==> src/rtl/truth_table_scanner.sv <==
// Sweeps a 3-input gate through all eight input vectors and records its truth table.
// Each vector is held SETTLE_CYCLES+1 cycles; the gate output is sampled on the last one.
//
// state  | meaning
// IDLE   | waiting for start; code/match keep the last result
// SETTLE | driving stim, counting down the settle window, sampling dut_out
// DONE   | result_valid high, holding code/match until result_ack
module truth_table_scanner #(
    parameter int unsigned SETTLE_CYCLES = 3
) (
    input  logic       clk,
    input  logic       rst_n,
    input  logic       start,
    input  logic [7:0] expected,
    output logic [2:0] stim,
    input  logic       dut_out,
    output logic       busy,
    output logic [7:0] code,
    output logic       match,
    output logic       result_valid,
    input  logic       result_ack
);

    localparam logic [7:0] SETTLE_LOAD = 8'(SETTLE_CYCLES);

    typedef enum logic [1:0] {
        IDLE   = 2'd0,
        SETTLE = 2'd1,
        DONE   = 2'd2
    } state_t;

    state_t     state, state_nxt;
    logic [7:0] cnt, cnt_nxt;
    logic [7:0] exp_q, exp_nxt;
    logic [2:0] stim_nxt;
    logic [7:0] code_nxt;
    logic       match_nxt;
    logic       valid_nxt;
    logic [7:0] code_shift;

    always_ff @(posedge clk or negedge rst_n) begin
        if (!rst_n) begin
            state        <= IDLE;
            cnt          <= 8'd0;
            exp_q        <= 8'd0;
            stim         <= 3'b000;
            code         <= 8'd0;
            match        <= 1'b0;
            result_valid <= 1'b0;
        end else begin
            state        <= state_nxt;
            cnt          <= cnt_nxt;
            exp_q        <= exp_nxt;
            stim         <= stim_nxt;
            code         <= code_nxt;
            match        <= match_nxt;
            result_valid <= valid_nxt;
        end
    end

    // Vector i ends up in code bit 7-i once all eight samples are shifted in.
    assign code_shift = {code[6:0], dut_out};

    always_comb begin
        state_nxt = state;
        cnt_nxt   = cnt;
        exp_nxt   = exp_q;
        stim_nxt  = stim;
        code_nxt  = code;
        match_nxt = match;
        valid_nxt = result_valid;
        case (state)
            IDLE: begin
                if (start) begin
                    exp_nxt   = expected;
                    code_nxt  = 8'd0;
                    stim_nxt  = 3'b000;
                    cnt_nxt   = SETTLE_LOAD;
                    state_nxt = SETTLE;
                end
            end
            SETTLE: begin
                if (cnt != 8'd0) begin
                    cnt_nxt = cnt - 8'd1;
                end else begin
                    code_nxt = code_shift;
                    if (stim == 3'b111) begin
                        state_nxt = DONE;
                        valid_nxt = 1'b1;
                        match_nxt = (code_shift == exp_q);
                        stim_nxt  = 3'b000;
                    end else begin
                        stim_nxt = stim + 3'd1;
                        cnt_nxt  = SETTLE_LOAD;
                    end
                end
            end
            DONE: begin
                if (result_ack) begin
                    valid_nxt = 1'b0;
                    state_nxt = IDLE;
                end
            end
            default: begin
                state_nxt = IDLE;
            end
        endcase
    end

    assign busy = (state == SETTLE);

endmodule

==> config.mk <==
export PLATFORM = ihp-sg13g2
export DESIGN_NAME = truth_table_scanner
export DESIGN_NICKNAME = d
export VERILOG_FILES = /design/src/rtl/truth_table_scanner.sv
export SDC_FILE = /design/constraint.sdc
export NUM_CORES = 1
export LEC_CHECK = 0
export ABC_AREA = 1
export BUFFER_PORTS_ARGS = -buffer_cell sg13g2_buf_4
export CORE_AREA = 18 18 101 104
export CTS_BUF_LIST = sg13g2_buf_8
export CTS_CLUSTER_SIZE = 7
export DETAILED_ROUTE_END_ITERATION = 6
export DIE_AREA = 0 0 119 122
export PLACE_DENSITY = 0.66
export SLEW_MARGIN = 20
export SYNTH_ARGS = -nofsm -noshare
export SYNTH_HDL_FRONTEND = slang
export SYNTH_SLANG_ARGS = --single-unit
==> constraint.sdc <==
create_clock -name clk -period 1.7 [get_ports clk]
set_clock_uncertainty 0.15 [all_clocks]
set_input_delay 0.085 -clock clk [delete_from_list [all_inputs] [get_ports clk]]
set_output_delay 0.085 -clock clk [all_outputs]
set_load 0.03 [all_outputs]
==> run summary, run 1 <==
Register area share after synthesis - 56.9%
Tap cells - 0
Simple-gate portion of the synthesized area - 20.5%
Largest net degree at the start of global routing - 9
DRC viols - 0
DR iter-0 viols - 51
Multiplexer share of the synthesized area - 5.44%
First-pass GRT wire length - 8.04 mm
Cell type with the largest total area after synthesis - dfrbpq_1
Sequential share of power - 52.7%
Slew Limit Fails - 0
Clock latency on the worst-skew pair - 0.16 ns
ANT nets after route - 0
Critical Path Start Type - register
CTS Buffer Depth - 2
H-tree Lvls - 3
Internal power - 2.00 mW
Fmax - 0.662 GHz
Yosys top cell area share - 56.9%
Period utilization - 88.9%
Congestion Overflow GR - 0
Routed Wire Length - 4.87 mm
Post-CTS resize count - 0
Switching Fraction - 26.2%
Total GRT Usage - 5.13%
Syn Inst Count - 153
Ys flop type - dfrbpq_1
Dpl hpwl - 3.70 mm
Layout cell share with drive strength beyond 1 - 20.0%
Die W - 119 um
CP endpoint kind - register
Clock Sinks - 31
Row Count - 22
Post-synth cell types - 23
Yosys reg bits - 31
Worst hold slack - 0.0457 ns
Crit-path leading delay family - simple AND/OR/NAND/NOR gates
Num CTS Buffers - 9
Status - finished clean
XOR/XNOR share of the synthesized area - 4.89%
Rel. slew slack - 90.9%
Actual slew at the worst max-slew pin - 0.227 ns
Yosys warnings - 1
RSZ-0062 raised after global routing - no
Post-DR vias/cell - 5.91
Core Box Area - 6870 um2
Worst endpoint data arrival time - 1.41 ns
WS Path Type - reg -> reg
Critical path, cell by cell - nor2_2, nand4_1, buf_4, nor2_1, nand3_1, nand2_2, buf_1, inv_1, o21ai_1, nand2_1
Area grow syn2layout - 31.8%
Slowest CP cell - dfrbpq_1
Post-layout min period - 1.51 ns
Worst-path clk slew - 0.03 ns
Fin nets - 224
Cell area power density - 769 nW/um2
Detailed-route wire length per cell - 23.2 um
Clock network power share - 21.7%
Final Hold Viols - 0
Initial Util - 38.9%
Switch Pwr - 0.708 mW
Pre-antenna DRT Iters - 4
TritonCTS clock tree - done
IO Port Bufs - 26
Comb pwr share - 25.6%
Crit path largest cell delay - 0.21 ns
Final setup violation count - 0
Max-Cap Viols - 0
Critical Path RT - 1.60 ns
Syn_nets - 166
CP max FO - 5
Commonest cells in the netlist - dfrbpq_1, nand2_1, inv_1
Max-fanout violation count - 0
Placer congestion estimate - 0.466
Compound-gate portion of the synthesized area - 7.20%
Buf+Inv Stages, Crit Path - 3
Top cells by area, synth - dfrbpq_1, nand2_1, mux2_1
Die Ht - 122 um
Die area - 14500 um2
Largest family of logic cells by synthesized area - simple AND/OR/NAND/NOR gates
Vias in the first global route - 1303
Worst VDD drop - 11.7 mV
Dpl ws - 0.137 ns
Final WS setup - 0.189 ns
Vias - 1241
Design Power - 2.71 mW
Setup_tns - 0 ns
Leakage - 236 nW
Ant diodes - 0
Top-count cell post-synth - dfrbpq_1
Syn_area_per_cell - 17.4 um2
Synth Cell Area - 2670 um2
Num ports - 27
Initial antenna violation count - 0
Root Driver - buf_8
Tightest Hold Check Type - in -> reg
[kinds of logic after synthesis]
kind of cell | Yosys count
and+or+nand+nor | 62
DFF | 31
buffers and inverters | 22
AOI/OAI and AO/OA | 21
xor gates and xnor gates | 9
muxes | 8
[final cells by class]
class                      instances  area [um2]
multi-input combinational        100        1020
inverter                          18        98.0
fill                             388        3350
clock buffer                       9         212
clock inverter                     1        5.44
sequential                        31        1520
timing repair buffer              51         668
[stage by stage]
stage / std cells / cell area [um2] / utilization (%)
floorplan: 153 / 2670 / -
global placement: 188 / 3110 / 45.2
detailed placement: 188 / 3110 / 45.2
CTS: 209 / 3500 / 51.0
global route: 210 / 3520 / 51.2
finish: 210 / 3520 / 51.2
[power by group through the flow]
stage	Sequential [mW]	Combinational, mW	Clock [mW]
final	1.43	0.694	0.588
after CTS	1.43	0.692	0.598
after global placement	1.42	0.651	0
after floorplan	1.49	0.334	0
after global routing	1.45	0.767	0.630
after detailed placement	1.43	0.670	0
[metal layers]
layer	vias up	share of wire [%]	wire [um]	GRT usage [%]
Metal1	657	-	-	-
Metal2	561	57	2760	13.6
Metal3	23	41	2000	7.63
Metal4	0	2.4	115	0.170
Metal5	-	0	0	0
[repair_timing]
item | CTS | global route
setup endpoints to repair | 0 | 6
endpoints found under the hold margin | 14 | 0
setup buffers | 0 | 1
hold buffers | 11 | 0
[state kept, by name, indices dropped and copies added, names as in the netlist]
register	flops
match	1
exp_q	8
state	2
code	8
stim	3
cnt	8
result_valid	1
[final timing paths]
| path | start | end | slack [ns] | cells past startpoint |
|---|---|---|---|---|
| worst min-delay path | start | cnt[7] | 0.05 | 4 |
| worst min register to register | result_valid | result_valid | 0.14 | 2 |
| worst max register to register | cnt[0] | cnt[6] | 0.19 | 10 |
| max in group asynchronous | rst_n | stim[1] | 0.76 | 3 |
| min in group asynchronous | rst_n | cnt[2] | 0.35 | 2 |
| worst max-delay path | cnt[0] | cnt[6] | 0.19 | 10 |
[tightest hold or removal path: cells and delay by family]
family	cells	cell delay (ns)
buffers and inverters	1	0.07
and+or+nand+nor	2	0.13
AOI/OAI and AO/OA	1	0.04
[layout by cell type, fill, tap and decap left out]
master,n
nor3_1,1
nor2_2,2
buf_8,9
dlygate4sd3_1,11
and2_1,1
nand2_2,2
a21oi_1,4
nand3_1,12
dfrbpq_1,31
buf_2,1
nor3_2,1
nand2_1,22
xnor2_1,2
nor4_1,2
xor2_1,7
buf_1,12
nand3b_1,1
buf_4,27
nand2b_1,1
mux2_1,8
or2_1,1
nand4_1,9
o21ai_1,16
nor2_1,7
inv_1,19
a22oi_1,1
No activity file was read; power rests on OpenSTA's default activity.
==> run 2, diff against run 1 <==
Settings changed: CORE_AREA 18 18 101 104 to 18 18 88 91, DIE_AREA 0 0 119 122 to 0 0 106 109, PLACE_DENSITY 0.66 to 0.87, SETUP_SLACK_MARGIN set to 0.5.
==> run summary, run 2 (same netlist as run 1, synthesis figures left out) <==
Status - finished clean
Slew Limit Fails - 0
First-pass GRT wire length - 9.12 mm
Dpl hpwl - 3.79 mm
Clock latency on the worst-skew pair - 0.17 ns
Actual slew at the worst max-slew pin - 0.227 ns
Row Count - 19
Commonest non-fill, non-tap cell in the layout - buf_4
Period utilization - 83.6%
Root Driver - buf_8
Placed Area - 3110 um2
CTS Buffer Depth - 2
Congestion Overflow GR - 0
Post-layout min period - 1.42 ns
IO Port Bufs - 26
Worst hold slack - 0.0483 ns
Most frequent cells in the layout - buf_4, dfrbpq_1, buf_1, inv_1, nand2_1
Core Box Area - 5000 um2
Detailed-route wire length per cell - 23.2 um
WS Path Type - reg -> reg
Die Ht - 109 um
Metal2 wire length - 3.20 mm
Layout cell share with drive strength beyond 1 - 29.5%
Worst Hold Depth - 4
Fmax - 0.704 GHz
H-tree Lvls - 3
Worst r2r src - cnt[4]
Worst VDD drop - 7.80 mV
Setup_tns - 0 ns
Max-fanout violation count - 0
Worst reg2reg path endpoint - cnt[5]
Final setup violation count - 0
Initial Util - 53.4%
Ant diodes - 0
Vias in the first global route - 1405
Dpl ws - 0.201 ns
Metal3 WL - 2.02 mm
CP max FO - 2
Leakage - 109 nW
Tightest Hold Check Type - in -> reg
Worst endpoint data arrival time - 1.32 ns
Initial antenna violation count - 0
TritonCTS clock tree - done
Tap cells - 0
Pre-antenna DRT Iters - 4
Cell area power density - 749 nW/um2
Max-Cap Viols - 0
ANT nets after route - 0
Post-DR vias/cell - 5.87
Slowest CP cell - dfrbpq_2
Min-delay src - start
Routed Wire Length - 5.60 mm
Final Cell Area - 3850 um2
Worst-path clk slew - 0.03 ns
Hold endpoint - cnt[7]
Critical path, cell by cell - inv_1, nand4_1, buf_1, buf_1, buf_1, buf_1, buf_1, buf_2, buf_8, and2_1, o21ai_1, nand2_1
Biggest regs - cnt (8), code (8), exp_q (8)
Crit path largest cell delay - 0.18 ns
Area grow syn2layout - 44.2%
Design Power - 2.88 mW
Num ports - 27
WL Metal4 - 383 um
DR iter-0 viols - 154
Critical Path RT - 1.60 ns
DRC viols - 0
Fin nets - 249
Critical Path Start Type - register
Die area - 11600 um2
Rel. slew slack - 90.9%
Final WS setup - 0.279 ns
Largest net degree at the start of global routing - 9
Reg2Reg Setup Slack - 0.28 ns
Worst reg2reg path depth - 12
Vias - 1415
CP endpoint kind - register
Total GRT Usage - 7.31%
Clock Sinks - 31
Uppermost layer routed - Metal4
RSZ-0062 raised after global routing - yes
Die W - 106 um
Placer congestion estimate - 0.517
Fillers - 195
Final Hold Viols - 0
Critical Path Most Common Cell - buf_1
Num CTS Buffers - 9
run 2: area by class of cell:
class                           count  area (um2)  area share, %
Inverter                           18         112           2.92
Timing Repair Buffer               76         911           23.7
Sequential cell                    31        1530           39.7
Multi-Input combinational cell    100        1050           27.2
Clock buffer                        9         212           5.52
Clock inverter                      7        38.1          0.990
run 2: how the worst max path moves through the flow:
stage                       from      end  cells after the start
after floorplan           cnt[0]  stim[1]                      8
after global placement    cnt[0]  code[7]                      8
after detailed placement  cnt[1]  code[5]                      8
after CTS                 cnt[1]   cnt[0]                     10
after global routing      cnt[0]   cnt[5]                     12
final                     cnt[4]   cnt[5]                     12
run 2: per-layer routing:
metal / vias up / global-route usage (%)
Metal5: - / 0
Metal4: 0 / 0.325
Metal3: 66 / 9.32
Metal2: 637 / 20.9
Metal1: 712 / -
run 2: report_power, final:
part | internal (mW) | total, mW | switching [mW]
logic | 0.392 | 0.825 | 0.433
clock network | 0.400 | 0.620 | 0.220
registers | 1.30 | 1.44 | 0.139
run 2: worst max-delay path, delay by kind of cell (launching register included):
kind | cells | cell delay (ns)
simple gates | 3 | 0.30
buf+inv | 8 | 0.55
compound gates | 1 | 0.13
flops | 1 | 0.18
run 2: stage by stage:
step	utilization [%]	cells
after floorplan	-	153
after global placement	62.3	188
after detailed placement	62.3	188
after CTS	75.4	237
after global routing	77.0	241
final	77.0	241
run 2: what timing repair did:
| item | in CTS | in global routing |
|---|---|---|
| setup buffers | 22 | 4 |
| resized for setup | 17 | 15 |
| hold endpoints to repair | 16 | 0 |
| setup endpoints to repair | 26 | 27 |
| pin swaps | 12 | 9 |
| hold buffers | 11 | 0 |
==> run 3, diff against run 2 <==
Settings changed: ABC_AREA 1 to 0, CORE_AREA 18 18 88 91 to 18 18 89 92, DIE_AREA 0 0 106 109 to 0 0 107 110, PLACE_DENSITY 0.87 to 0.86.
Clock period 1.7 ns to 1.4 ns, I/O delays scaled along.
==> run summary, run 3 <==
Status - finished clean
Dpl hpwl - 4.17 mm
Initial antenna violation count - 0
CP max FO - 4
Detailed-route wire length per cell - 29.7 um
Die W - 107 um
Vias in the first global route - 1509
WS Path Type - reg -> reg
Worst VDD drop - 8.97 mV
Final WS setup - 0.210 ns
RSZ-0062 raised after global routing - yes
Metal3 WL - 2.51 mm
Sequential share of power - 48.2%
Switch Pwr - 1.10 mW
Fin nets - 260
Top-count cell post-synth - dfrbpq_1
Metal2 wire length - 3.94 mm
Crit path largest cell delay - 0.21 ns
Final setup violation count - 0
Total GRT Usage - 8.80%
H-tree Lvls - 3
Placer congestion estimate - 0.495
Max-Cap Viols - 0
Actual slew at the worst max-slew pin - 0.252 ns
Commonest cells in the netlist - dfrbpq_1, o21ai_1, inv_1
Final Hold Viols - 0
Congestion Overflow GR - 0
First-pass GRT wire length - 10.9 mm
Largest net degree at the start of global routing - 9
Slowest CP cell - or3_1
Fmax - 0.840 GHz
Vias - 1642
Tap cells - 0
Slew Limit Fails - 0
Clock latency on the worst-skew pair - 0.17 ns
Critical Path Most Common Cell - buf_1
Row Count - 19
Root Driver - buf_8
Switching Fraction - 28.6%
Top cells by area, synth - dfrbpq_1, o21ai_1, mux2_1
Core Box Area - 5070 um2
Buf+Inv Stages, Crit Path - 2
Post-DR vias/cell - 6.57
Worst-path clk slew - 0.02 ns
Setup_tns - 0 ns
Initial Util - 54.2%
Worst endpoint data arrival time - 1.08 ns
Critical Path Start Type - register
Critical Path RT - 1.29 ns
Period utilization - 85.0%
IO Port Bufs - 26
Register area share after synthesis - 55.3%
Syn Inst Count - 153
Crit-path leading delay family - simple AND/OR/NAND/NOR gates
Dpl ws - 0.157 ns
Ant diodes - 0
Clock Sinks - 31
CTS Buffer Depth - 2
CP endpoint kind - register
Post-synth cell types - 29
Routed Wire Length - 7.42 mm
Pre-antenna DRT Iters - 4
Leakage - 99.8 nW
DR iter-0 viols - 184
Synth Cell Area - 2750 um2
Die area - 11800 um2
Tightest Hold Check Type - in -> reg
Layout cell share with drive strength beyond 1 - 35.6%
Comb pwr share - 32.4%
Yosys top cell area share - 55.3%
Syn_nets - 166
ANT nets after route - 0
Area grow syn2layout - 55.1%
Max-fanout violation count - 0
Clock network power share - 19.4%
WL Metal4 - 964 um
Cell type with the largest total area after synthesis - dfrbpq_1
Ys flop type - dfrbpq_1
Num CTS Buffers - 9
Internal power - 2.74 mW
Yosys warnings - 1
Critical path, cell by cell - or3_1, buf_1, nor4_2, buf_1, nor3_2, o21ai_1
Min-delay src - start
Yosys reg bits - 31
Syn_area_per_cell - 18.0 um2
Most frequent cells in the layout - buf_4, buf_1, inv_1, o21ai_1, dfrbpq_1
Cell area power density - 900 nW/um2
Crit path from - cnt[6]
Uppermost layer routed - Metal5
Worst r2r src - cnt[6]
Rel. slew slack - 89.9%
Post-layout min period - 1.19 ns
Die Ht - 110 um
DRC viols - 0
Num ports - 27
TritonCTS clock tree - done
Biggest regs - cnt (8), code (8), exp_q (8)
## run 3: changes by cell type in the layout (fill, tap and decap cells not counted), sizes merged, moves of 3 or more
cell   change
nor2       -4
o21ai      +6
a21oi      +3
nor3       +3
a22oi      +3
buf       +11
xor2       -7
nand2     -18
xnor2      +6
## run 3: power groups by stage
| stage | logic [mW] | clock network, mW | registers (mW) |
|---|---|---|---|
| floorplan | 0.451 | 0 | 1.90 |
| CTS | 1.05 | 0.747 | 1.84 |
| finish | 1.24 | 0.745 | 1.85 |
| detailed placement | 0.867 | 0 | 1.85 |
| global placement | 0.825 | 0 | 1.82 |
| global route | 1.33 | 0.788 | 1.88 |
## run 3: cell families after synthesis
family                    count (synthesis)  share of synthesized area (%)
and+or+nand+nor                          48                           18.0
AOI/OAI and AO/OA                        34                           11.7
DFF                                      31                           55.3
buffers and inverters                    24                           5.61
xor gates and xnor gates                  8                           4.22
muxes                                     8                           5.28
## run 3: final timing paths
path                                 to  slack, ns  depth (start not counted)
max                              cnt[2]       0.21                          6
min                             stim[0]       0.07                          4
max reg2reg                      cnt[2]       0.21                          6
min reg2reg                result_valid       0.16                          2
max in group asynchronous  result_valid       0.68                          2
min in group asynchronous      exp_q[5]       0.13                          2
## run 3: timing repair
item,4_1_cts,5_1_grt
setup buffers,23,14
pin swaps,20,18
resized for setup,38,16
hold buffers,11,0
endpoints found under the setup margin,32,33
endpoints found under the hold margin,13,0
## run 3: area by class of cell
type	instances	area, um2
Clock buffer	9	212
Clock inverter	5	27.2
Fill cell	148	804
Inverter	20	116
Multi-Input combinational cell	98	1160
Sequential cell	31	1540
Timing Repair Buffer	87	1210
## run 3: metrics by stage
step	hold slack (ns)	total power, mW	util (%)	cell area (um2)	cells
floorplan	-0.000575	2.35	-	2800	153
global placement	0.0809	2.65	63.3	3210	188
detailed placement	0.0837	2.71	63.3	3210	188
CTS	0.0942	3.64	80.1	4060	236
global route	0.0772	4.00	84.1	4260	250
finish	0.0689	3.84	84.1	4260	250
## run 3: worst reg2reg max path, stage by stage, from the launching register on
cell,delay [ns]
dfrbpq_2,0.20
or3_1,0.21
buf_1,0.10
nor4_2,0.16
buf_1,0.13
nor3_2,0.03
o21ai_1,0.09
## run 3: layer usage
metal | vias to the layer above | track usage, %
Metal1 | 753 | -
Metal3 | 149 | 10.7
Metal5 | - | 0
Metal4 | 2 | 0.758
Metal2 | 738 | 25.3
